This design was run with modified .lib files in place of the original ASAP7 PDK's. Gate delays, capacitances and power were changed (see the excerpt below), so these are not the results of the original ASAP7. The PDK's .lef, .gds and wire RC files are unchanged.

`src/rtl/game_pkg.sv`:
```
// rtl/game_pkg.sv - shared state encoding, result codes and ranking helper for the match referee
package game_pkg;

    typedef enum logic [2:0] {
        ST_IDLE,
        ST_START,
        ST_FIGHT,
        ST_HOLD,
        ST_MATCH_OVER
    } state_t;

    localparam logic [1:0] RES_NONE = 2'b00;
    localparam logic [1:0] RES_P1   = 2'b01;
    localparam logic [1:0] RES_P2   = 2'b10;
    localparam logic [1:0] RES_DRAW = 2'b11;

    localparam logic [1:0] HEALTH_KO = 2'd0;

    // Larger value wins for player 1 (a) or player 2 (b); a tie is a draw.
    function automatic logic [1:0] rank(input int a, input int b);
        if (a > b)
            return RES_P1;
        else if (a < b)
            return RES_P2;
        else
            return RES_DRAW;
    endfunction

endpackage

```
`src/rtl/round_timer.sv`:
```
// rtl/round_timer.sv - loadable round down-counter with a last-tick flag
module round_timer #(
    parameter int W        = 7,
    parameter int LOAD_VAL = 64
) (
    input  logic         clk,
    input  logic         rst,
    input  logic         load,
    input  logic         en,
    output logic [W-1:0] value,
    output logic         last
);

    logic [W-1:0] value_q;
    logic [W-1:0] value_d;

    // Load takes priority over counting; otherwise hold.
    always_comb begin
        value_d = value_q;
        if (load)
            value_d = W'(LOAD_VAL);
        else if (en)
            value_d = value_q - W'(1);
    end

    // Counter register with synchronous reset to zero.
    always_ff @(posedge clk) begin
        if (rst)
            value_q <= '0;
        else
            value_q <= value_d;
    end

    assign value = value_q;
    assign last  = (value_q == W'(1));

endmodule

```
`src/rtl/match_referee.sv`:
```
// rtl/match_referee.sv - round/match referee: KO and time-out detection, best-of-N scoring
module match_referee
    import game_pkg::*;
#(
    parameter int ROUND_TICKS   = 64,
    parameter int HOLD_CYCLES   = 8,
    parameter int ROUNDS_TO_WIN = 2,
    parameter int MAX_ROUNDS    = 5,
    localparam int TW = $clog2(ROUND_TICKS + 1),
    localparam int CW = $clog2(MAX_ROUNDS + 1)
) (
    input  logic          CLK,
    input  logic          RST,
    input  logic          start,
    input  logic [1:0]    player1_health,
    input  logic [1:0]    player2_health,
    output logic          round_reset,
    output logic          round_active,
    output logic [TW-1:0] timer,
    output logic [1:0]    round_result,
    output logic [CW-1:0] p1_wins,
    output logic [CW-1:0] p2_wins,
    output logic [CW-1:0] rounds_played,
    output logic          match_over,
    output logic [1:0]    winner
);

    localparam int HW = $clog2(HOLD_CYCLES) + 1;

    state_t        state_q, state_d;
    logic [HW-1:0] hold_cnt_q, hold_cnt_d;
    logic [1:0]    result_q, result_d;
    logic [CW-1:0] p1_wins_q, p1_wins_d;
    logic [CW-1:0] p2_wins_q, p2_wins_d;
    logic [CW-1:0] rounds_q, rounds_d;
    logic [1:0]    winner_q, winner_d;

    logic          tmr_load;
    logic          tmr_en;
    logic          tmr_last;
    logic [TW-1:0] tmr_value;
    logic [1:0]    verdict;

    round_timer #(
        .W        (TW),
        .LOAD_VAL (ROUND_TICKS)
    ) u_round_timer (
        .clk   (CLK),
        .rst   (RST),
        .load  (tmr_load),
        .en    (tmr_en),
        .value (tmr_value),
        .last  (tmr_last)
    );

    // Round verdict for the current FIGHT cycle: KO outranks time-out.
    always_comb begin
        verdict = RES_NONE;
        if (player1_health == HEALTH_KO && player2_health == HEALTH_KO)
            verdict = RES_DRAW;
        else if (player1_health == HEALTH_KO)
            verdict = RES_P2;
        else if (player2_health == HEALTH_KO)
            verdict = RES_P1;
        else if (tmr_last)
            verdict = rank(int'(player1_health), int'(player2_health));
    end

    // Referee FSM next-state, scoring and timer control.
    always_comb begin
        state_d    = state_q;
        hold_cnt_d = hold_cnt_q;
        result_d   = result_q;
        p1_wins_d  = p1_wins_q;
        p2_wins_d  = p2_wins_q;
        rounds_d   = rounds_q;
        winner_d   = winner_q;
        tmr_load   = 1'b0;
        tmr_en     = 1'b0;
        case (state_q)
            ST_IDLE, ST_MATCH_OVER: begin
                if (start) begin
                    state_d   = ST_START;
                    p1_wins_d = '0;
                    p2_wins_d = '0;
                    rounds_d  = '0;
                    winner_d  = RES_NONE;
                end
            end
            ST_START: begin
                tmr_load = 1'b1;
                result_d = RES_NONE;
                state_d  = ST_FIGHT;
            end
            ST_FIGHT: begin
                if (verdict != RES_NONE) begin
                    result_d   = verdict;
                    rounds_d   = rounds_q + CW'(1);
                    hold_cnt_d = '0;
                    state_d    = ST_HOLD;
                    if (verdict == RES_P1 && p1_wins_q < CW'(ROUNDS_TO_WIN))
                        p1_wins_d = p1_wins_q + CW'(1);
                    if (verdict == RES_P2 && p2_wins_q < CW'(ROUNDS_TO_WIN))
                        p2_wins_d = p2_wins_q + CW'(1);
                end else begin
                    tmr_en = 1'b1;
                end
            end
            ST_HOLD: begin
                if (hold_cnt_q == HW'(HOLD_CYCLES - 1)) begin
                    if (p1_wins_q == CW'(ROUNDS_TO_WIN) || p2_wins_q == CW'(ROUNDS_TO_WIN) ||
                        rounds_q == CW'(MAX_ROUNDS)) begin
                        state_d  = ST_MATCH_OVER;
                        winner_d = rank(int'(p1_wins_q), int'(p2_wins_q));
                    end else begin
                        state_d = ST_START;
                    end
                end else begin
                    hold_cnt_d = hold_cnt_q + HW'(1);
                end
            end
            default: state_d = ST_IDLE;
        endcase
    end

    // State and scoring registers; reset returns everything to zero/IDLE.
    always_ff @(posedge CLK) begin
        if (RST) begin
            state_q    <= ST_IDLE;
            hold_cnt_q <= '0;
            result_q   <= RES_NONE;
            p1_wins_q  <= '0;
            p2_wins_q  <= '0;
            rounds_q   <= '0;
            winner_q   <= RES_NONE;
        end else begin
            state_q    <= state_d;
            hold_cnt_q <= hold_cnt_d;
            result_q   <= result_d;
            p1_wins_q  <= p1_wins_d;
            p2_wins_q  <= p2_wins_d;
            rounds_q   <= rounds_d;
            winner_q   <= winner_d;
        end
    end

    assign round_reset   = (state_q == ST_START);
    assign round_active  = (state_q == ST_FIGHT);
    assign match_over    = (state_q == ST_MATCH_OVER);
    assign timer         = tmr_value;
    assign round_result  = result_q;
    assign p1_wins       = p1_wins_q;
    assign p2_wins       = p2_wins_q;
    assign rounds_played = rounds_q;
    assign winner        = winner_q;

endmodule

```
`config.mk`:
```
export PLATFORM = asap7
export DESIGN_NAME = match_referee
export DESIGN_NICKNAME = d
export VERILOG_FILES = /design/src/rtl/game_pkg.sv /design/src/rtl/round_timer.sv /design/src/rtl/match_referee.sv
export SDC_FILE = /design/constraint.sdc
export NUM_CORES = 1
export LEC_CHECK = 0
export BUFFER_PORTS_ARGS = -buffer_cell BUFx2_ASAP7_75t_R
export CAP_MARGIN = 20
export CORE_UTILIZATION = 60
export CORNER = TC
export CTS_CLUSTER_DIAMETER = 8
export DETAILED_ROUTE_END_ITERATION = 10
export PLACE_DENSITY_LB_ADDON = 0.05
export SKIP_CTS_REPAIR_TIMING = 1
export SYNTH_ARGS = -nofsm -noshare
export SYNTH_HDL_FRONTEND = slang
export SYNTH_HIERARCHICAL = 1
export SYNTH_MINIMUM_KEEP_SIZE = 0
export SYNTH_SLANG_ARGS = --single-unit
export TC_NLDM_LIB_FILES = /design/modified/asap7sc7p5t_AO_RVT_TT_nldm_211120.lib /design/modified/asap7sc7p5t_INVBUF_RVT_TT_nldm_220122.lib /design/modified/asap7sc7p5t_OA_RVT_TT_nldm_211120.lib /design/modified/asap7sc7p5t_SIMPLE_RVT_TT_nldm_211120.lib /design/modified/asap7sc7p5t_SEQ_RVT_TT_nldm_220123.lib
export TNS_END_PERCENT = 10
```
`constraint.sdc`:
```
# times in ps, capacitances in fF
create_clock -name CLK -period 745 [get_ports CLK]
set_input_delay 74.5 -clock CLK [delete_from_list [all_inputs] [get_ports CLK]]
set_output_delay 74.5 -clock CLK [all_outputs]
set_load 0.5 [all_outputs]
```
`asap7_excerpts/config.mk`:
```
# From asap7/config.mk (excerpt)
# The design's config.mk overrides what is set with ?=.
export DONT_USE_CELLS          = *x1p*_ASAP7* *xp*_ASAP7*
export DONT_USE_CELLS          += SDF* ICG*
export IO_PLACER_H             ?= M4
export IO_PLACER_V             ?= M5
export MIN_ROUTING_LAYER       ?= M2
export MIN_CLK_ROUTING_LAYER   ?= M4
export MAX_ROUTING_LAYER       ?= M7
```
`asap7_excerpts/tech.lef`:
```
# From asap7/lef/asap7_tech_1x_201209.lef (excerpt)
LAYER M1
  TYPE ROUTING ;
  DIRECTION VERTICAL ;
  PITCH 0.036 ;
  WIDTH 0.018 ;
END M1
LAYER M2
  TYPE ROUTING ;
  DIRECTION HORIZONTAL ;
  WIDTH 0.018 ;
  PITCH 0.045 0.036 ;
END M2
LAYER M3
  TYPE ROUTING ;
  DIRECTION VERTICAL ;
  PITCH 0.036 ;
  WIDTH 0.018 ;
END M3
LAYER M4
  TYPE ROUTING ;
  DIRECTION HORIZONTAL ;
  PITCH 0.048 ;
  WIDTH 0.024 ;
END M4
LAYER M5
  TYPE ROUTING ;
  DIRECTION VERTICAL ;
  PITCH 0.048 ;
  WIDTH 0.024 ;
END M5
LAYER M6
  TYPE ROUTING ;
  DIRECTION HORIZONTAL ;
  PITCH 0.064 ;
  WIDTH 0.032 ;
END M6
LAYER M7
  TYPE ROUTING ;
  DIRECTION VERTICAL ;
  PITCH 0.064 ;
  WIDTH 0.032 ;
  TYPE ROUTING ;
  DIRECTION VERTICAL ;
END M7
# From asap7/lef/asap7sc7p5t_28_R_1x_220121a.lef (excerpt)
SITE asap7sc7p5t
  CLASS CORE ;
  SIZE 0.054 BY 0.270 ;
END asap7sc7p5t
```
`asap7_excerpts/setRC.tcl`:
```
# From asap7/setRC.tcl (excerpt)
# Resistance in kohm and capacitance in fF, per um of wire. Final timing uses extracted values instead.
set_layer_rc -layer M2 -resistance 4.62311E-02 -capacitance 1.84542E-01
set_layer_rc -layer M3 -resistance 3.63251E-02 -capacitance 1.53955E-01
set_layer_rc -layer M4 -resistance 2.03083E-02 -capacitance 1.89434E-01
set_layer_rc -layer M5 -resistance 1.93005E-02 -capacitance 1.71593E-01
set_layer_rc -layer M6 -resistance 1.18619E-02 -capacitance 1.76146E-01
set_layer_rc -layer M7 -resistance 1.25311E-02 -capacitance 1.47030E-01
set_wire_rc -signal -resistance 3.23151E-02 -capacitance 1.73323E-01
set_wire_rc -clock -resistance 5.13971E-02 -capacitance 1.44549E-01
```
`asap7_excerpts/modified/cells.lib`:
```
/* modified .lib (not the original values) */
/* An excerpt, not the whole library; the values are the modified ones that the flow read. Cells:
   for some kinds of gate, the type with the most total area after synthesis of run 1. It also
   covers part of the worst setup path after synthesis of run 1. Some of that path's arcs have their
   delay table, with only the index points near the path's slews and loads. Where several tables fit
   an arc's edges, the slowest sets its delay; tables that set no delay on this path are left out.
   Further tables are examples, with their first few index points only. Units and nominal
   conditions, the same in each file, are given once. Everything else is left out. */
/* /design/modified/asap7sc7p5t_AO_RVT_TT_nldm_211120.lib (modified) */
library (asap7sc7p5t_AO_RVT_TT_nldm_211120) {
  delay_model : table_lookup;
  capacitive_load_unit (1,ff);
  leakage_power_unit : "1pW";
  time_unit : "1ps";
  voltage_unit : "1V";
  nom_voltage : 0.7;
  lu_table_template (delay_template_7x7_x1) {
    variable_1 : input_net_transition;
    variable_2 : total_output_net_capacitance;
  }
  power_lut_template (power_template_7x7_x1) {
    variable_1 : input_transition_time;
    variable_2 : total_output_net_capacitance;
  }
  cell (AOI21x1_ASAP7_75t_R) {
    area : 0.11664;
    leakage_power () {
      value : 115.533;
    }
    pin (Y) {
      direction : output;
      function : "(!A1 * !B) + (!A2 * !B)";
      timing () {
        related_pin : "B";
        timing_sense : negative_unate;
        timing_type : combinational;
        when : "(A1 * !A2)";
        cell_rise (delay_template_7x7_x1) {
          index_1 ("20, 40");
          index_2 ("1.44, 2.88");
          values ( \
            "15.9516, 20.9766", \
            "20.7301, 26.7773" \
          );
        }
      }
      internal_power () {
        related_pin : "B";
        when : "(!A1 * !A2)";
        rise_power (power_template_7x7_x1) {
          index_1 ("5, 10, 20");
          index_2 ("0.36, 0.72, 1.44");
          values ( \
            "0.324681, 0.329733, 0.335898", \
            "0.317327, 0.323611, 0.329295", \
            "0.316992, 0.316914, 0.318886" \
          );
        }
      }
    }
    pin (A1) {
      direction : input;
      capacitance : 1.05689;
    }
    pin (A2) {
      direction : input;
      capacitance : 0.915125;
    }
    pin (B) {
      direction : input;
      capacitance : 1.07765;
    }
  }
}
/* /design/modified/asap7sc7p5t_INVBUF_RVT_TT_nldm_220122.lib (modified) */
library (asap7sc7p5t_INVBUF_RVT_TT_nldm_211120) {
  lu_table_template (delay_template_7x7_x1) {
    variable_1 : input_net_transition;
    variable_2 : total_output_net_capacitance;
  }
  power_lut_template (power_template_7x7_x1) {
    variable_1 : input_transition_time;
    variable_2 : total_output_net_capacitance;
  }
  cell (BUFx6f_ASAP7_75t_R) {
    area : 0.1458;
    leakage_power () {
      value : 454.292;
    }
    pin (Y) {
      direction : output;
      function : "A";
      timing () {
        related_pin : "A";
        timing_sense : positive_unate;
        timing_type : combinational;
        cell_rise (delay_template_7x7_x1) {
          index_1 ("5, 10, 20");
          index_2 ("2.88, 5.76, 11.52");
          values ( \
            "16.3047, 18.9925, 23.7128", \
            "18.2261, 20.9084, 25.6355", \
            "21.8953, 24.5667, 29.2741" \
          );
        }
      }
    }
    pin (A) {
      direction : input;
      capacitance : 1.6359;
    }
  }
  cell (INVx1_ASAP7_75t_R) {
    area : 0.04374;
    leakage_power () {
      value : 37.3459;
    }
    pin (Y) {
      direction : output;
      function : "!A";
      timing () {
        related_pin : "A";
        timing_sense : negative_unate;
        timing_type : combinational;
        cell_rise (delay_template_7x7_x1) {
          index_1 ("5, 10");
          index_2 ("0.72, 1.44, 2.88");
          values ( \
            "6.63086, 9.4476, 14.9525", \
            "8.35139, 11.1513, 16.6204" \
          );
        }
      }
      internal_power () {
        related_pin : "A";
        rise_power (power_template_7x7_x1) {
          index_1 ("5, 10, 20");
          index_2 ("0.72, 1.44");
          values ( \
            "0.116713, 0.119767", \
            "0.111588, 0.114468", \
            "0.10979, 0.111612" \
          );
        }
      }
    }
    pin (A) {
      direction : input;
      capacitance : 0.799707;
    }
  }
}
/* /design/modified/asap7sc7p5t_OA_RVT_TT_nldm_211120.lib (modified) */
library (asap7sc7p5t_OA_RVT_TT_nldm_211120) {
  lu_table_template (delay_template_7x7_x1) {
    variable_1 : input_net_transition;
    variable_2 : total_output_net_capacitance;
  }
  cell (OA21x2_ASAP7_75t_R) {
    area : 0.10206;
    leakage_power () {
      value : 104.915;
    }
    pin (Y) {
      direction : output;
      function : "(A1 * B) + (A2 * B)";
    }
    pin (A1) {
      direction : input;
      capacitance : 0.621246;
    }
    pin (A2) {
      direction : input;
      capacitance : 0.655078;
    }
    pin (B) {
      direction : input;
      capacitance : 0.641372;
    }
  }
  cell (OAI22x1_ASAP7_75t_R) {
    area : 0.1458;
    pin (Y) {
      direction : output;
      function : "(!A1 * !A2) + (!B1 * !B2)";
      timing () {
        related_pin : "A1";
        timing_sense : negative_unate;
        timing_type : combinational;
        when : "(!A2 * B1 * !B2)";
        cell_fall (delay_template_7x7_x1) {
          index_1 ("20, 40");
          index_2 ("1.44, 2.88");
          values ( \
            "18.6165, 23.4717", \
            "24.3307, 30.4864" \
          );
        }
      }
    }
    pin (A1) {
      direction : input;
      capacitance : 1.1987;
    }
    pin (A2) {
      direction : input;
      capacitance : 1.35318;
    }
    pin (B1) {
      direction : input;
      capacitance : 1.0962;
    }
    pin (B2) {
      direction : input;
      capacitance : 1.2564;
    }
  }
}
/* /design/modified/asap7sc7p5t_SIMPLE_RVT_TT_nldm_211120.lib (modified) */
library (asap7sc7p5t_SIMPLE_RVT_TT_nldm_211120) {
  lu_table_template (delay_template_7x7_x1) {
    variable_1 : input_net_transition;
    variable_2 : total_output_net_capacitance;
  }
  cell (AND2x2_ASAP7_75t_R) {
    area : 0.08748;
    leakage_power () {
      value : 194.722;
    }
    pin (Y) {
      direction : output;
      function : "(A * B)";
    }
    pin (A) {
      direction : input;
      capacitance : 0.579991;
    }
    pin (B) {
      direction : input;
      capacitance : 0.631586;
    }
  }
  cell (AND4x1_ASAP7_75t_R) {
    area : 0.10206;
    pin (Y) {
      direction : output;
      function : "(A * B * C * D)";
      timing () {
        related_pin : "D";
        timing_sense : positive_unate;
        timing_type : combinational;
        cell_rise (delay_template_7x7_x1) {
          index_1 ("20, 40");
          index_2 ("0.72, 1.44, 2.88, 5.76, 11.52");
          values ( \
            "26.9265, 30.4152, 36.2753, 46.5888, 66.0279", \
            "29.1112, 32.646, 38.5266, 48.8633, 68.311" \
          );
        }
      }
    }
    pin (A) {
      direction : input;
      capacitance : 0.713544;
    }
    pin (B) {
      direction : input;
      capacitance : 0.663025;
    }
    pin (C) {
      direction : input;
      capacitance : 0.659165;
    }
    pin (D) {
      direction : input;
      capacitance : 0.681335;
    }
  }
  cell (MAJx2_ASAP7_75t_R) {
    area : 0.13122;
    leakage_power () {
      value : 155.346;
    }
    pin (Y) {
      direction : output;
      function : "(A * B) + (A * C) + (B * C)";
      timing () {
        related_pin : "A";
        timing_sense : positive_unate;
        timing_type : combinational;
        cell_rise (delay_template_7x7_x1) {
          index_1 ("5, 10, 20");
          index_2 ("1.44, 2.88, 5.76");
          values ( \
            "18.3175, 21.5678, 27.0867", \
            "19.5644, 22.8083, 28.3269", \
            "22.2986, 25.5298, 31.0477" \
          );
        }
      }
    }
    pin (A) {
      direction : input;
      capacitance : 0.60957;
    }
    pin (B) {
      direction : input;
      capacitance : 1.15026;
    }
    pin (C) {
      direction : input;
      capacitance : 0.97819;
    }
  }
  cell (NAND2x1_ASAP7_75t_R) {
    area : 0.08748;
    leakage_power () {
      value : 63.8648;
    }
    pin (Y) {
      direction : output;
      function : "(!A) + (!B)";
      timing () {
        related_pin : "A";
        timing_sense : negative_unate;
        timing_type : combinational;
        cell_rise (delay_template_7x7_x1) {
          index_1 ("5, 10, 20");
          index_2 ("0.72, 1.44");
          values ( \
            "10.3771, 13.3413", \
            "12.0925, 15.154", \
            "15.7507, 18.7545" \
          );
        }
      }
    }
    pin (A) {
      direction : input;
      capacitance : 1.01989;
    }
    pin (B) {
      direction : input;
      capacitance : 1.02004;
    }
  }
  cell (NOR2x1_ASAP7_75t_R) {
    area : 0.08748;
    leakage_power () {
      value : 50.8789;
    }
    pin (Y) {
      direction : output;
      function : "(!A * !B)";
      timing () {
        related_pin : "A";
        timing_sense : negative_unate;
        timing_type : combinational;
        cell_rise (delay_template_7x7_x1) {
          index_1 ("5, 10");
          index_2 ("0.72, 1.44, 2.88");
          values ( \
            "8.83134, 11.501, 16.7604", \
            "10.2621, 12.9529, 18.2395" \
          );
        }
      }
    }
    pin (A) {
      direction : input;
      capacitance : 1.23167;
    }
    pin (B) {
      direction : input;
      capacitance : 1.25113;
    }
  }
  cell (OR3x1_ASAP7_75t_R) {
    area : 0.08748;
    leakage_power () {
      value : 107.677;
    }
    pin (Y) {
      direction : output;
      function : "(A) + (B) + (C)";
      timing () {
        related_pin : "A";
        timing_sense : positive_unate;
        timing_type : combinational;
        cell_rise (delay_template_7x7_x1) {
          index_1 ("5, 10, 20");
          index_2 ("0.72, 1.44");
          values ( \
            "11.0429, 13.5829", \
            "12.4337, 14.969", \
            "14.82, 17.3614" \
          );
        }
      }
    }
    pin (A) {
      direction : input;
      capacitance : 0.680235;
    }
    pin (B) {
      direction : input;
      capacitance : 0.636021;
    }
    pin (C) {
      direction : input;
      capacitance : 0.63635;
    }
  }
  cell (XNOR2x1_ASAP7_75t_R) {
    area : 0.17496;
    leakage_power () {
      value : 260.23;
    }
    pin (Y) {
      direction : output;
      function : "(A * B) + (!A * !B)";
      timing () {
        related_pin : "A";
        timing_sense : positive_unate;
        timing_type : combinational;
        when : "B";
        cell_rise (delay_template_7x7_x1) {
          index_1 ("5, 10");
          index_2 ("0.72, 1.44, 2.88");
          values ( \
            "15.82, 17.6035, 20.4492", \
            "16.9982, 18.7032, 21.6144" \
          );
        }
      }
    }
    pin (A) {
      direction : input;
      capacitance : 2.0666;
    }
    pin (B) {
      direction : input;
      capacitance : 2.06224;
    }
  }
}
/* /design/modified/asap7sc7p5t_SEQ_RVT_TT_nldm_220123.lib (modified) */
library (asap7sc7p5t_SEQ_RVT_TT_nldm_220123) {
  lu_table_template (delay_template_7x7) {
    variable_1 : input_net_transition;
    variable_2 : total_output_net_capacitance;
  }
  power_lut_template (passive_power_template_7x1) {
    variable_1 : input_transition_time;
  }
  cell (DFFHQNx1_ASAP7_75t_R) {
    area : 0.2916;
    leakage_power () {
      value : 142.437;
    }
    pin (QN) {
      direction : output;
      function : "IQN";
      timing () {
        related_pin : "CLK";
        timing_sense : non_unate;
        timing_type : rising_edge;
        cell_rise (delay_template_7x7) {
          index_1 ("5, 10");
          index_2 ("2.88, 5.76");
          values ( \
            "51.9346, 63.5122", \
            "53.4422, 65.0182" \
          );
        }
      }
    }
    pin (CLK) {
      direction : input;
      capacitance : 0.531704;
      internal_power () {
        when : "(!D * !QN)";
        fall_power (passive_power_template_7x1) {
          index_1 ("5, 10, 20");
          values ( \
            "0.499238, 0.496252, 0.49112" \
          );
        }
      }
    }
    pin (D) {
      direction : input;
      capacitance : 0.625881;
    }
    ff (IQN,IQNN) {
      clocked_on : "CLK";
      next_state : "!D";
    }
  }
}
```
# results with the modified .lib
Word level (Yosys, flattened, before mapping). Index checks and enable logic that the tools add are counted.

Register bits: 27. Input bits: 7.

Add/subtract/negate cells: 5. Magnitude comparators: 6. Equal/unequal tests: 18. Muxes and demuxes: 36. Reduce and logical (&&, ||, !) cells: 23.

Operator list (count): $mux 3 (10); $mux 2 (10); $pmux 3 s2 (3); $mux 7 (2); $eq 3x2->1 const B (4); $pmux 3 s4 (1); $reduce_and 4->1 (3); $reduce_bool 2->1 (6); $add 3x1->3 const B (3); $reduce_and 3->1 (3); $mux 4 (2); $ne 2x2->1 const B (4); $pmux 2 s2 (2); $pmux 4 s2 (1); $eq 7x1->1 const B (1); $sub 7x1->7 const B (1); $eq 3x3->1 const B (2); $lt 3x2->1 const B (2); $ne 2x1->1 const B (3); $mux 1 (5); $add 4x1->4 const B (1); $eq 4x3->1 const B (1); $logic_not 2->1 (2); $reduce_or 2->1 (2); 11 further kinds (14).

Logic depth before layout (Yosys ltp). Gate-level depths: netlist of run 1.

Word-level depth: 12. Gate-level depth with buffers: 8. Depth with buffers taken out: 7.

Hierarchy. Netlist of run 1, hierarchy kept.

Modules (own cells, without submodules): match_referee (times used 1, cells an instance 146, area each 17.321 um^2, sequential area each 5.832 um^2); round_timer (times used 1, cells an instance 36, area each 4.986 um^2, sequential area each 2.041 um^2).

Worst setup path before layout of run 1. Ideal clock, no wire load.

Kind: register -> register. Start point: reg u_round_timer.value_q[4], in the netlist u_round_timer/value[4]. End point: reg p1_wins_q[1], in the netlist p1_wins[1]. Setup time: 17.5 ps. Data arrival time: 269.7 ps. Data required time: 727.5 ps. Slack: 457.7 ps. Stages on the path, launching flop included: 8. Buffers on the path: 0. Path through: DFFHQNx1 AND4x1 AND4x1 OAI22x1 AOI21x1 AND5x1 AND4x1 OA21x2.

Cells in the longest elaborated chain, start to end: 9.

RTL lines: start: declaration (line round_timer.sv:14) `logic [W-1:0] value_q;`; start signal: assignment (line round_timer.sv:31) `value_q <= value_d;`; $eq 7x1->1 (*) (line round_timer.sv:35) `assign last = (value_q == W'(1));`; via tmr_last (line match_referee.sv:40) `logic tmr_last;`; $mux 2 (*) (line match_referee.sv:65) `else if (tmr_last)`; $mux 2 (*) (line match_referee.sv:63) `else if (player2_health == HEALTH_KO)`; $mux 2 (*) (line match_referee.sv:61) `else if (player1_health == HEALTH_KO)`; $mux 2 (*) (line match_referee.sv:59) `if (player1_health == HEALTH_KO && player2_health == HEALTH_KO)`; $eq 2x1->1 (line match_referee.sv:101) `if (verdict == RES_P1 && p1_wins_q < CW'(ROUNDS_TO_WIN))`; $logic_and 1x1->1 (line match_referee.sv:101); $ne 2x1->1 (no source line); $reduce_and 4->1 (no source line) (*); end signal: assignment (line match_referee.sv:140) `p1_wins_q <= p1_wins_d;`; end: declaration (line match_referee.sv:33) `logic [CW-1:0] p1_wins_q, p1_wins_d;`.

Mark *: on every way through the listed nets, which the timed path passes. The rest lies on a longest branch. A chain may end at the register's enable or synchronous reset.

Worst setup path after layout of run 1.
Start point: reg state_q[2]. End point: out round_active.

Cells in the longest elaborated chain, start to end: 1.

RTL lines: start: declaration (line match_referee.sv:30) `state_t state_q, state_d;`; start signal: assignment (line match_referee.sv:137) `state_q <= state_d;`; $eq 3x2->1 (line match_referee.sv:148) `assign round_active = (state_q == ST_FIGHT);`; end: declaration (line match_referee.sv:18) `output logic round_active,`.

Every way passes these cells.

Cells and area after synthesis of run 1, for the excerpt's cell types.
Instances and area: DFFHQNx1 (count 27, area of all instances 7.873 um^2); AOI21x1 (count 11, area of all instances 1.283 um^2); INVx1 (count 28, area of all instances 1.225 um^2); NAND2x1 (count 13, area of all instances 1.137 um^2); NOR2x1 (count 13, area of all instances 1.137 um^2); OR3x1 (count 13, area of all instances 1.137 um^2); OA21x2 (count 10, area of all instances 1.021 um^2); AND2x2 (count 7, area of all instances 0.612 um^2); AND4x1 (count 6, area of all instances 0.612 um^2); MAJx2 (count 4, area of all instances 0.525 um^2); OAI22x1 (count 3, area of all instances 0.437 um^2); XNOR2x1 (count 1, area of all instances 0.175 um^2); BUFx6f (count 1, area of all instances 0.146 um^2); types not in the excerpt (22) (count 45, area of all instances 4.986 um^2); total (count 182, area of all instances 22.307 um^2).

Slew, load and delay along the worst setup path after synthesis of run 1. Ideal clock, no wire load.

Kind: register -> register. Launch clock arrival: 0.0 ps.

Arcs: DFFHQNx1 (timing arc CLK->QN, edge in and out rise->rise, input slew 0.0 ps, fanout 4, output load 4.53 fF, arc delay 57.1 ps); AND4x1 (timing arc B->Y, edge in and out rise->rise, input slew 44.1 ps, fanout 3, output load 2.03 fF, arc delay 36.4 ps); AND4x1 (timing arc D->Y, edge in and out rise->rise, input slew 22.2 ps, fanout 5, output load 3.75 fF, arc delay 39.6 ps); OAI22x1 (timing arc A1->Y, edge in and out rise->fall, input slew 34.2 ps, fanout 2, output load 1.62 fF, arc delay 23.4 ps); AOI21x1 (timing arc B->Y, edge in and out fall->rise, input slew 26.8 ps, fanout 2, output load 2.18 fF, arc delay 20.3 ps); AND5x1 (timing arc D->Y, edge in and out rise->rise, input slew 25.9 ps, fanout 3, output load 2.32 fF, arc delay 41.9 ps); AND4x1 (timing arc D->Y, edge in and out rise->rise, input slew 25.8 ps, fanout 1, output load 0.65 fF, arc delay 27.2 ps); OA21x2 (timing arc A2->Y, edge in and out rise->rise, input slew 12.5 ps, fanout 1, output load 0.63 fF, arc delay 23.8 ps).

Data arrival time: 269.7 ps. Data required time: 727.5 ps. Slack: 457.7 ps.

# results with the modified .lib
==> flow_summary.toml, run 1 <==
[critical_path]
required_ps = 671
slowest_delay_ps = 79
path_cells = "INVx2 > OR3x1 > INVx4 > BUFx2"
crit_type = "reg2out"
endpoint_kind = "output pin"
critPathArrivalTime_ps = 260
critical_path.top_delay_family = "flip-flops"
cp_slowest_cell = "DFFHQNx1"
start_kind = "register"
critPathMaxFanout = 8
path_buf_inv = 3

[yosys]
synth_comb_area_leader = "simple AND/OR/NAND/NOR gates"
synth_area_um2 = 22.3
yosysTopAreaCellShare = 0.353
synth_seq_cells = 27
yosys_warnings = 33
synth_cell_types = 35
synthesis.nets = 189
synth_compound_area_frac = 0.229
syn_inst = 182
synth_top_area_cell = "DFFHQNx1"
synthSimpleGateAreaFrac = 0.288
synth.area.top_cells = "DFFHQNx1 (35%), AOI21x1 (5.8%), INVx1 (5.5%)"
yosysSeqAreaShare = 0.353
synthAdderAreaFrac = 0.0235
synthXorXnorAreaFrac = 0.0150
synth_area_per_cell_um2 = 0.123

[sta]
worst_pin_slew_ps = 95.8
rsz0062_at_grt = "no"
finalSetupViolations = 0
setup_tns_ps = 0
fin_crit_ps = 334
fmax_mhz = 2990
relSlewSlack = 0.701
final.period_utilization = 0.449
maxSlewViolCount = 0
finalHoldViolations = 0
fin_skew_ps = 6.88

[global_routing]
grt_use_m3 = 0.162
grt_pass1_wl_um = 672
use_m2 = 0.160
grt_busiest_layer = "M3"
grt_usage = 0.0766
grt.overflow.total = 0
use_m4 = 0.0262
grt_pass1_vias = 1608
grt_max_degree = 17

[clock_network]
cts_sinks = 27
cts_tree = "built"
ctsHtreeMaxLevel = 1
clk_pin_slew_ps = 61
cts_made_buffers = 3
clock_latency_ps = 63
cts.path.max_buffers = 2
clockRootBuffer = "BUFx2"

[pwr]
power_mw = 0.116
p_sw_mw = 0.0475
seqPwrFrac = 0.434
swShare = 0.410
comb_power_share = 0.388
p_leak_nw = 20.2
p_clk_frac = 0.178
power_density_nw_per_um2 = 4520
ir_worst_vdd_mv = 1.64
p_int_mw = 0.0684

[routing]
ant_nets = 0
avgRoutedWirePerCell_um = 1.54
dr.pass1.iters = 4
wl_um = 393
vias_per_cell = 6.43
drtIter0Drc = 27
drc = 0
vias = 1647

[floorplan]
ios = 30
coreArea_um2 = 35.9
initial_core_util = 0.621
dieArea_um2 = 65.6
die_w_um = 8.10
rows = 22
chipHeight_um = 8.10

[layout]
final_util = 0.715
final_cells = 256
n_antenna_cell = 0
area_delta_synth_final_pct = 15.1
nFillCells = 207
drive_gt1_frac = 0.340
layout_commonest_cell = "BUFx2"
final_cell_mix = "BUFx2 (32), INVx1 (28), DFFHQNx1 (27)"
nets = 220

[status]
status = "finished clean"

[placement]
portBuffers = 29
dp_cells = 252
gp_congestion = 0.520
dp_hpwl_um = 311

[hold_path]
worstHoldPathType = "in2reg"

[job]
drv_cap = 0
[sequential cells by signal (all words and copies together) (netlist names)]
name                 count
u_round_timer/value      7
hold_cnt_q               4
p1_wins                  3
p2_wins                  3
rounds_played            3
state_q                  3
round_result             2
winner                   2
[cell usage after synthesis]
cell type  instances
AND2x2             7
AND3x1             5
AND3x2             2
AND4x1             6
AND5x1             1
AND5x2             1
AO21x1             9
AO221x1            1
AO221x2            1
AO22x1             1
AO33x2             1
AOI211x1           3
AOI21x1           11
BUFx2              1
BUFx4f             1
BUFx6f             1
DFFHQNx1          27
INVx1             28
INVx2              4
INVx3              1
INVx4              2
MAJx2              4
NAND2x1           13
NOR2x1            13
NOR3x1             2
OA211x2            2
OA21x2            10
OAI21x1            2
OAI22x1            3
OR2x2              1
OR3x1             13
OR4x1              1
OR4x2              2
XNOR2x1            1
XNOR2x2            1
[power groups by stage]
| stage | Clock, mW | Combinational, mW | Sequential [mW] |
|---|---|---|---|
| 6_report | 0.0207 | 0.0450 | 0.0503 |
| 3_3_place_gp | 0 | 0.0444 | 0.0518 |
| 5_1_grt | 0.0218 | 0.0471 | 0.0507 |
| 3_5_place_dp | 0 | 0.0448 | 0.0520 |
| 4_1_cts | 0.0209 | 0.0450 | 0.0503 |
| 2_1_floorplan | 0 | 0.0385 | 0.0513 |
[cell families after synthesis]
| kind of cell | Yosys count |
|---|---|
| AOI/OAI and AO/OA | 44 |
| xor gates and xnor gates | 2 |
| adders and majority gates | 4 |
| buffers and inverters | 38 |
| DFF | 27 |
| and+or+nand+nor | 67 |
[per-stage QoR]
| step | cell area [µm²] | hold WS [ps] | setup slack (ps) |
|---|---|---|---|
| final | 25.7 | 46.8 | 411 |
| after global routing | 25.7 | 49.0 | 404 |
| after CTS | 25.7 | 47.0 | 412 |
| after detailed placement | 25.4 | 53.4 | 446 |
| after global placement | 25.4 | 53.2 | 451 |
| after floorplan | 22.3 | 51.5 | 458 |
[metal layers]
metal,vias to the layer above,wire length (µm),share of wire
M1,676,-,-
M2,880,148,0.38
M3,73,198,0.50
M4,18,34,0.087
M5,0,11,0.028
M6,0,0,0
M7,-,0,0
[cell type report]
cell class	instances	area, µm²	share of cell area
clock buffer	3	0.219	0.00852
clock inverter	1	0.0875	0.00341
inverter	35	1.71	0.0664
multi-input combinational	117	12.4	0.483
sequential	27	7.87	0.307
tap	44	1.28	0.0500
timing repair buffer	29	2.11	0.0823
[worst register-to-register path, delay by kind of cell (launching register included)]
family / cells / stage delay [ps]
compound gates: 3 / 72
flops: 1 / 73
simple gates: 4 / 150
[path summary, 6_finish.rpt]
path	start	end	slack, ps	depth (start not counted)
worst max-delay path	state_q[2]	round_active	411	4
worst min-delay path	RST	rounds_played[2]	47	2
worst max register to register	u_round_timer/value[4]	p1_wins[1]	439	7
worst min register to register	hold_cnt_q[3]	hold_cnt_q[3]	51	2
Note: power is estimated with default switching activity, not from simulation.
==> run 2: changes to the inputs <==
--- a/config.mk
+++ b/config.mk
@@ -7,7 +7,7 @@
 export LEC_CHECK = 0
 export BUFFER_PORTS_ARGS = -buffer_cell BUFx2_ASAP7_75t_R
 export CAP_MARGIN = 20
-export CORE_UTILIZATION = 60
+export CORE_UTILIZATION = 51
 export CORNER = TC
 export CTS_CLUSTER_DIAMETER = 8
 export DETAILED_ROUTE_END_ITERATION = 10
==> constraint.sdc (replaced) <==
# times in ps, capacitances in fF
create_clock -name CLK -period 280 [get_ports CLK]
set_input_delay 28 -clock CLK [delete_from_list [all_inputs] [get_ports CLK]]
set_output_delay 28 -clock CLK [all_outputs]
set_load 0.5 [all_outputs]
# results with the modified .lib
==> flow_summary.toml, run 2 (synthesized netlist as in run 1, its figures left out) <==
[status]
status = "finished clean"

[sta]
finalSetupViolations = 0
fin_crit_ps = 278
relSlewSlack = 0.743
layout_setup_ws_ps = 1.72
maxSlewViolCount = 0
rsz0062_at_grt = "yes"
fin_skew_ps = 7.72
final.period_utilization = 0.994
finalHoldViolations = 0
fmax_mhz = 3590
setup_tns_ps = 0
worst_pin_slew_ps = 82.4

[layout]
largest_register_ffs = 7
n_antenna_cell = 0
drive_gt1_frac = 0.384
area_delta_synth_final_pct = 20.4
layout_commonest_cell = "BUFx2"
final_cell_mix = "BUFx2 (33), INVx1 (28), DFFHQNx1 (27)"
nets = 232
final_cells = 272

[floorplan]
coreArea_um2 = 42.3
ios = 30
die_w_um = 8.61
rows = 24
dieArea_um2 = 74.2
chipHeight_um = 8.61
initial_core_util = 0.527

[routing]
m2Wirelength_um = 169
ant_nets = 0
vias_per_cell = 6.25
avgRoutedWirePerCell_um = 1.52
wl_um = 414
wl_m4_um = 29
vias = 1701
drc = 0
drtIter0Drc = 14
dr_wl_m3_um = 204
dr.pass1.iters = 3

[critical_path]
critPathMaxFanout = 5
required_ps = 332
start_kind = "register"
crit_type = "reg2reg"
endpoint_kind = "register"
critPathArrivalTime_ps = 330

[hold_path]
worstHoldPathType = "in2reg"

[pwr]
power_mw = 0.320
power_density_nw_per_um2 = 11900
ir_worst_vdd_mv = 3.21
p_leak_nw = 22.5

[global_routing]
grt_usage = 0.0694
grt_busiest_layer = "M2"
grt_pass1_wl_um = 685
grt_pass1_vias = 1625
use_m2 = 0.150
grt_use_m3 = 0.142
grt_max_degree = 17
grt.overflow.total = 0
use_m4 = 0.0214

[clock_network]
clockRootBuffer = "BUFx2"
cts_tree = "built"
clk_pin_slew_ps = 62
cts_sinks = 27
cts.path.max_buffers = 2
clock_latency_ps = 64
ctsHtreeMaxLevel = 1
cts_made_buffers = 3

[placement]
portBuffers = 29
gp_congestion = 0.521
dp_cells = 266
dp_slack_ps = 6.89
dp_hpwl_um = 325

[job]
drv_cap = 0
-- run 2: worst paths after layout --
kind,start,end,slack (ps),cells past startpoint
setup / recovery,u_round_timer/value[2],p1_wins[1],2,7
hold / removal,RST,winner[0],2,3
setup reg to reg,u_round_timer/value[2],p1_wins[1],2,7
hold reg to reg,hold_cnt_q[3],hold_cnt_q[3],52,2
-- run 2: layer usage --
layer / vias up / part of all wire
M7: - / 0
M6: 0 / 0
M3: 75 / 0.49
M2: 909 / 0.41
M5: 0 / 0.027
M4: 17 / 0.070
M1: 700 / -
-- run 2: per-stage QoR --
step | instance area [µm²] | hold slack, ps | util
3_3_place_gp | 26.4 | 53.3 | 0.623
5_1_grt | 26.9 | 1.49 | 0.634
3_5_place_dp | 26.4 | 53.9 | 0.623
2_1_floorplan | 22.3 | 24.5 | -
6_report | 26.9 | 2.32 | 0.634
4_1_cts | 26.7 | -17.0 | 0.630
-- run 2: report_power, final --
| group | internal, mW | switching, mW | total, mW |
|---|---|---|---|
| Combinational | 0.0619 | 0.0740 | 0.136 |
| Clock | 0.0136 | 0.0418 | 0.0554 |
| Sequential | 0.115 | 0.0133 | 0.128 |
| Total | 0.190 | 0.129 | 0.320 |
-- run 2: cell type report --
cell class | count | area, µm²
sequential | 27 | 7.87
inverter | 35 | 1.71
clock buffer | 3 | 0.219
clock inverter | 1 | 0.0875
fill | 248 | 15.5
multi-input combinational | 117 | 12.4
timing repair buffer | 41 | 3.15
tap | 48 | 1.40
-- run 2: critical path: stages, from the launching register on --
cell      delay, ps
DFFHQNx1         60
AND4x1           34
AND4x2           38
OAI22x1          21
AOI21x1          18
AND5x1           42
AND4x1           28
OA21x2           24
==> run 3: changes to the inputs <==
--- a/config.mk
+++ b/config.mk
@@ -5,13 +5,14 @@
 export SDC_FILE = /design/constraint.sdc
 export NUM_CORES = 1
 export LEC_CHECK = 0
-export BUFFER_PORTS_ARGS = -buffer_cell BUFx2_ASAP7_75t_R
+export BUFFER_PORTS_ARGS = -buffer_cell BUFx4_ASAP7_75t_R
 export CAP_MARGIN = 20
 export CORE_UTILIZATION = 51
 export CORNER = TC
 export CTS_CLUSTER_DIAMETER = 8
 export DETAILED_ROUTE_END_ITERATION = 10
 export PLACE_DENSITY_LB_ADDON = 0.05
+export RECOVER_POWER = 100
 export SKIP_CTS_REPAIR_TIMING = 1
 export SYNTH_ARGS = -nofsm -noshare
 export SYNTH_HDL_FRONTEND = slang
# results with the modified .lib
==> flow_summary.toml, run 3 (synthesized netlist as in run 1, its figures left out) <==
[layout]
layout_commonest_cell = "INVx1"
seq_area_um2 = 7.87
drive_gt1_frac = 0.367
nets = 234
final_cell_mix = "INVx1 (31), BUFx4 (29), DFFHQNx1 (27)"
area_delta_synth_final_pct = 24.2
nFillCells = 255
largest_register_ffs = 7
multi_input_area_um2 = 12.4
n_antenna_cell = 0
final_util = 0.654

[critical_path]
critPathMaxFanout = 5
crit_start = "u_round_timer/value[4]"
slowest_delay_ps = 59
r2r_cells = 7
r2r-start = "u_round_timer/value[4]"
start_kind = "register"
rrSetupSlack_ps = 3
endpoint_kind = "register"
cp_common_cell = "AND4x1"
critical_path.top_delay_family = "simple AND/OR/NAND/NOR gates"
cp_slowest_cell = "DFFHQNx1"
path_buf_inv = 0
r2r_end = "p1_wins[1]"
path_cells = "AND4x1 > AND4x2 > OAI22x1 > AOI21x1 > AND5x1 > AND4x1 > OA21x2"
required_ps = 333
crit_type = "reg2reg"
critPathArrivalTime_ps = 330

[routing]
drtIter0Drc = 13
drc = 0
vias_per_cell = 6.33
avgRoutedWirePerCell_um = 1.53
vias = 1734
wl_um = 418
ant_nets = 0
dr.pass1.iters = 2

[placement]
gp_congestion = 0.525
dp_hpwl_um = 325
dp_slack_ps = 7.29
portBuffers = 29

[clock_network]
cts_made_buffers = 3
cts.path.max_buffers = 2
cts_sinks = 27
clockRootBuffer = "BUFx2"
clk_pin_slew_ps = 61
ctsHtreeMaxLevel = 1
cts_tree = "built"
clock_latency_ps = 64

[sta]
finalHoldViolations = 0
maxSlewViolCount = 0
timing.hold.ws_ps = 10.2
final.period_utilization = 0.988
rsz0062_at_grt = "yes"
fmax_mhz = 3620
layout_setup_ws_ps = 3.42
finalSetupViolations = 0
relSlewSlack = 0.744
fin_crit_ps = 277
setup_tns_ps = 0
fin_skew_ps = 6.30
worst_pin_slew_ps = 81.8

[floorplan]
dieArea_um2 = 74.2
initial_core_util = 0.527
chipHeight_um = 8.61
die_w_um = 8.61
coreArea_um2 = 42.3
ios = 30
rows = 24

[pwr]
power_mw = 0.326
ir_worst_vdd_mv = 2.69
p_leak_nw = 24.9
power_density_nw_per_um2 = 11800

[global_routing]
grt_max_degree = 17
grt_pass1_vias = 1637
grt.overflow.total = 0
grt_pass1_wl_um = 694
grt_usage = 0.0700

[hold_path]
worstHoldPathType = "in2reg"
holdPathEnd = "u_round_timer/value[0]"
min_from = "RST"
hold_depth = 3

[job]
drv_cap = 0

[status]
status = "finished clean"
[run 3: layer usage]
layer / share of wire / vias to the layer above / track usage / routed length (µm)
M1: - / 704 / - / -
M3: 0.50 / 91 / 0.145 / 211
M4: 0.077 / 17 / 0.0214 / 32
M2: 0.39 / 922 / 0.149 / 164
M5: 0.024 / 0 / 0.0224 / 10
M6: 0 / 0 / 0 / 0
M7: 0 / - / 0 / 0
[run 3: worst min-delay path: stages]
cell	delay [ps]
BUFx4	25
NOR2x1	20
AND2x2	23
[run 3: area by class of cell]
type | count | share of cell area
tap | 48 | 0.0505
clock inverter | 1 | 0.00316
clock buffer | 3 | 0.00789
inverter | 35 | 0.0600
multi-input combinational | 117 | 0.447
timing repair buffer | 43 | 0.147
sequential | 27 | 0.284
[run 3: worst max path at each step]
stage / end / slack, ps / cells after the start
after detailed placement: p1_wins[1] / 7 / 7
final: p1_wins[1] / 3 / 7
after global placement: p1_wins[1] / 11 / 7
after global routing: p1_wins[1] / -5 / 7
after floorplan: p1_wins[1] / 0.6 / 7
after CTS: round_active / 0.2 / 4
[run 3: power breakdown]
| part | leakage, nW | switching [mW] | internal [mW] | total, mW |
|---|---|---|---|---|
| Combinational | 20.9 | 0.0747 | 0.0681 | 0.143 |
| Sequential | 3.69 | 0.0125 | 0.115 | 0.127 |
| Clock | 0.302 | 0.0420 | 0.0136 | 0.0555 |
| Total | 24.9 | 0.129 | 0.197 | 0.326 |
[run 3: per-stage QoR]
step                instance area (µm²)  cells
floorplan                          22.3    182
global placement                   27.2    266
detailed placement                 27.2    266
CTS                                27.5    270
global route                       27.7    274
finish                             27.7    274
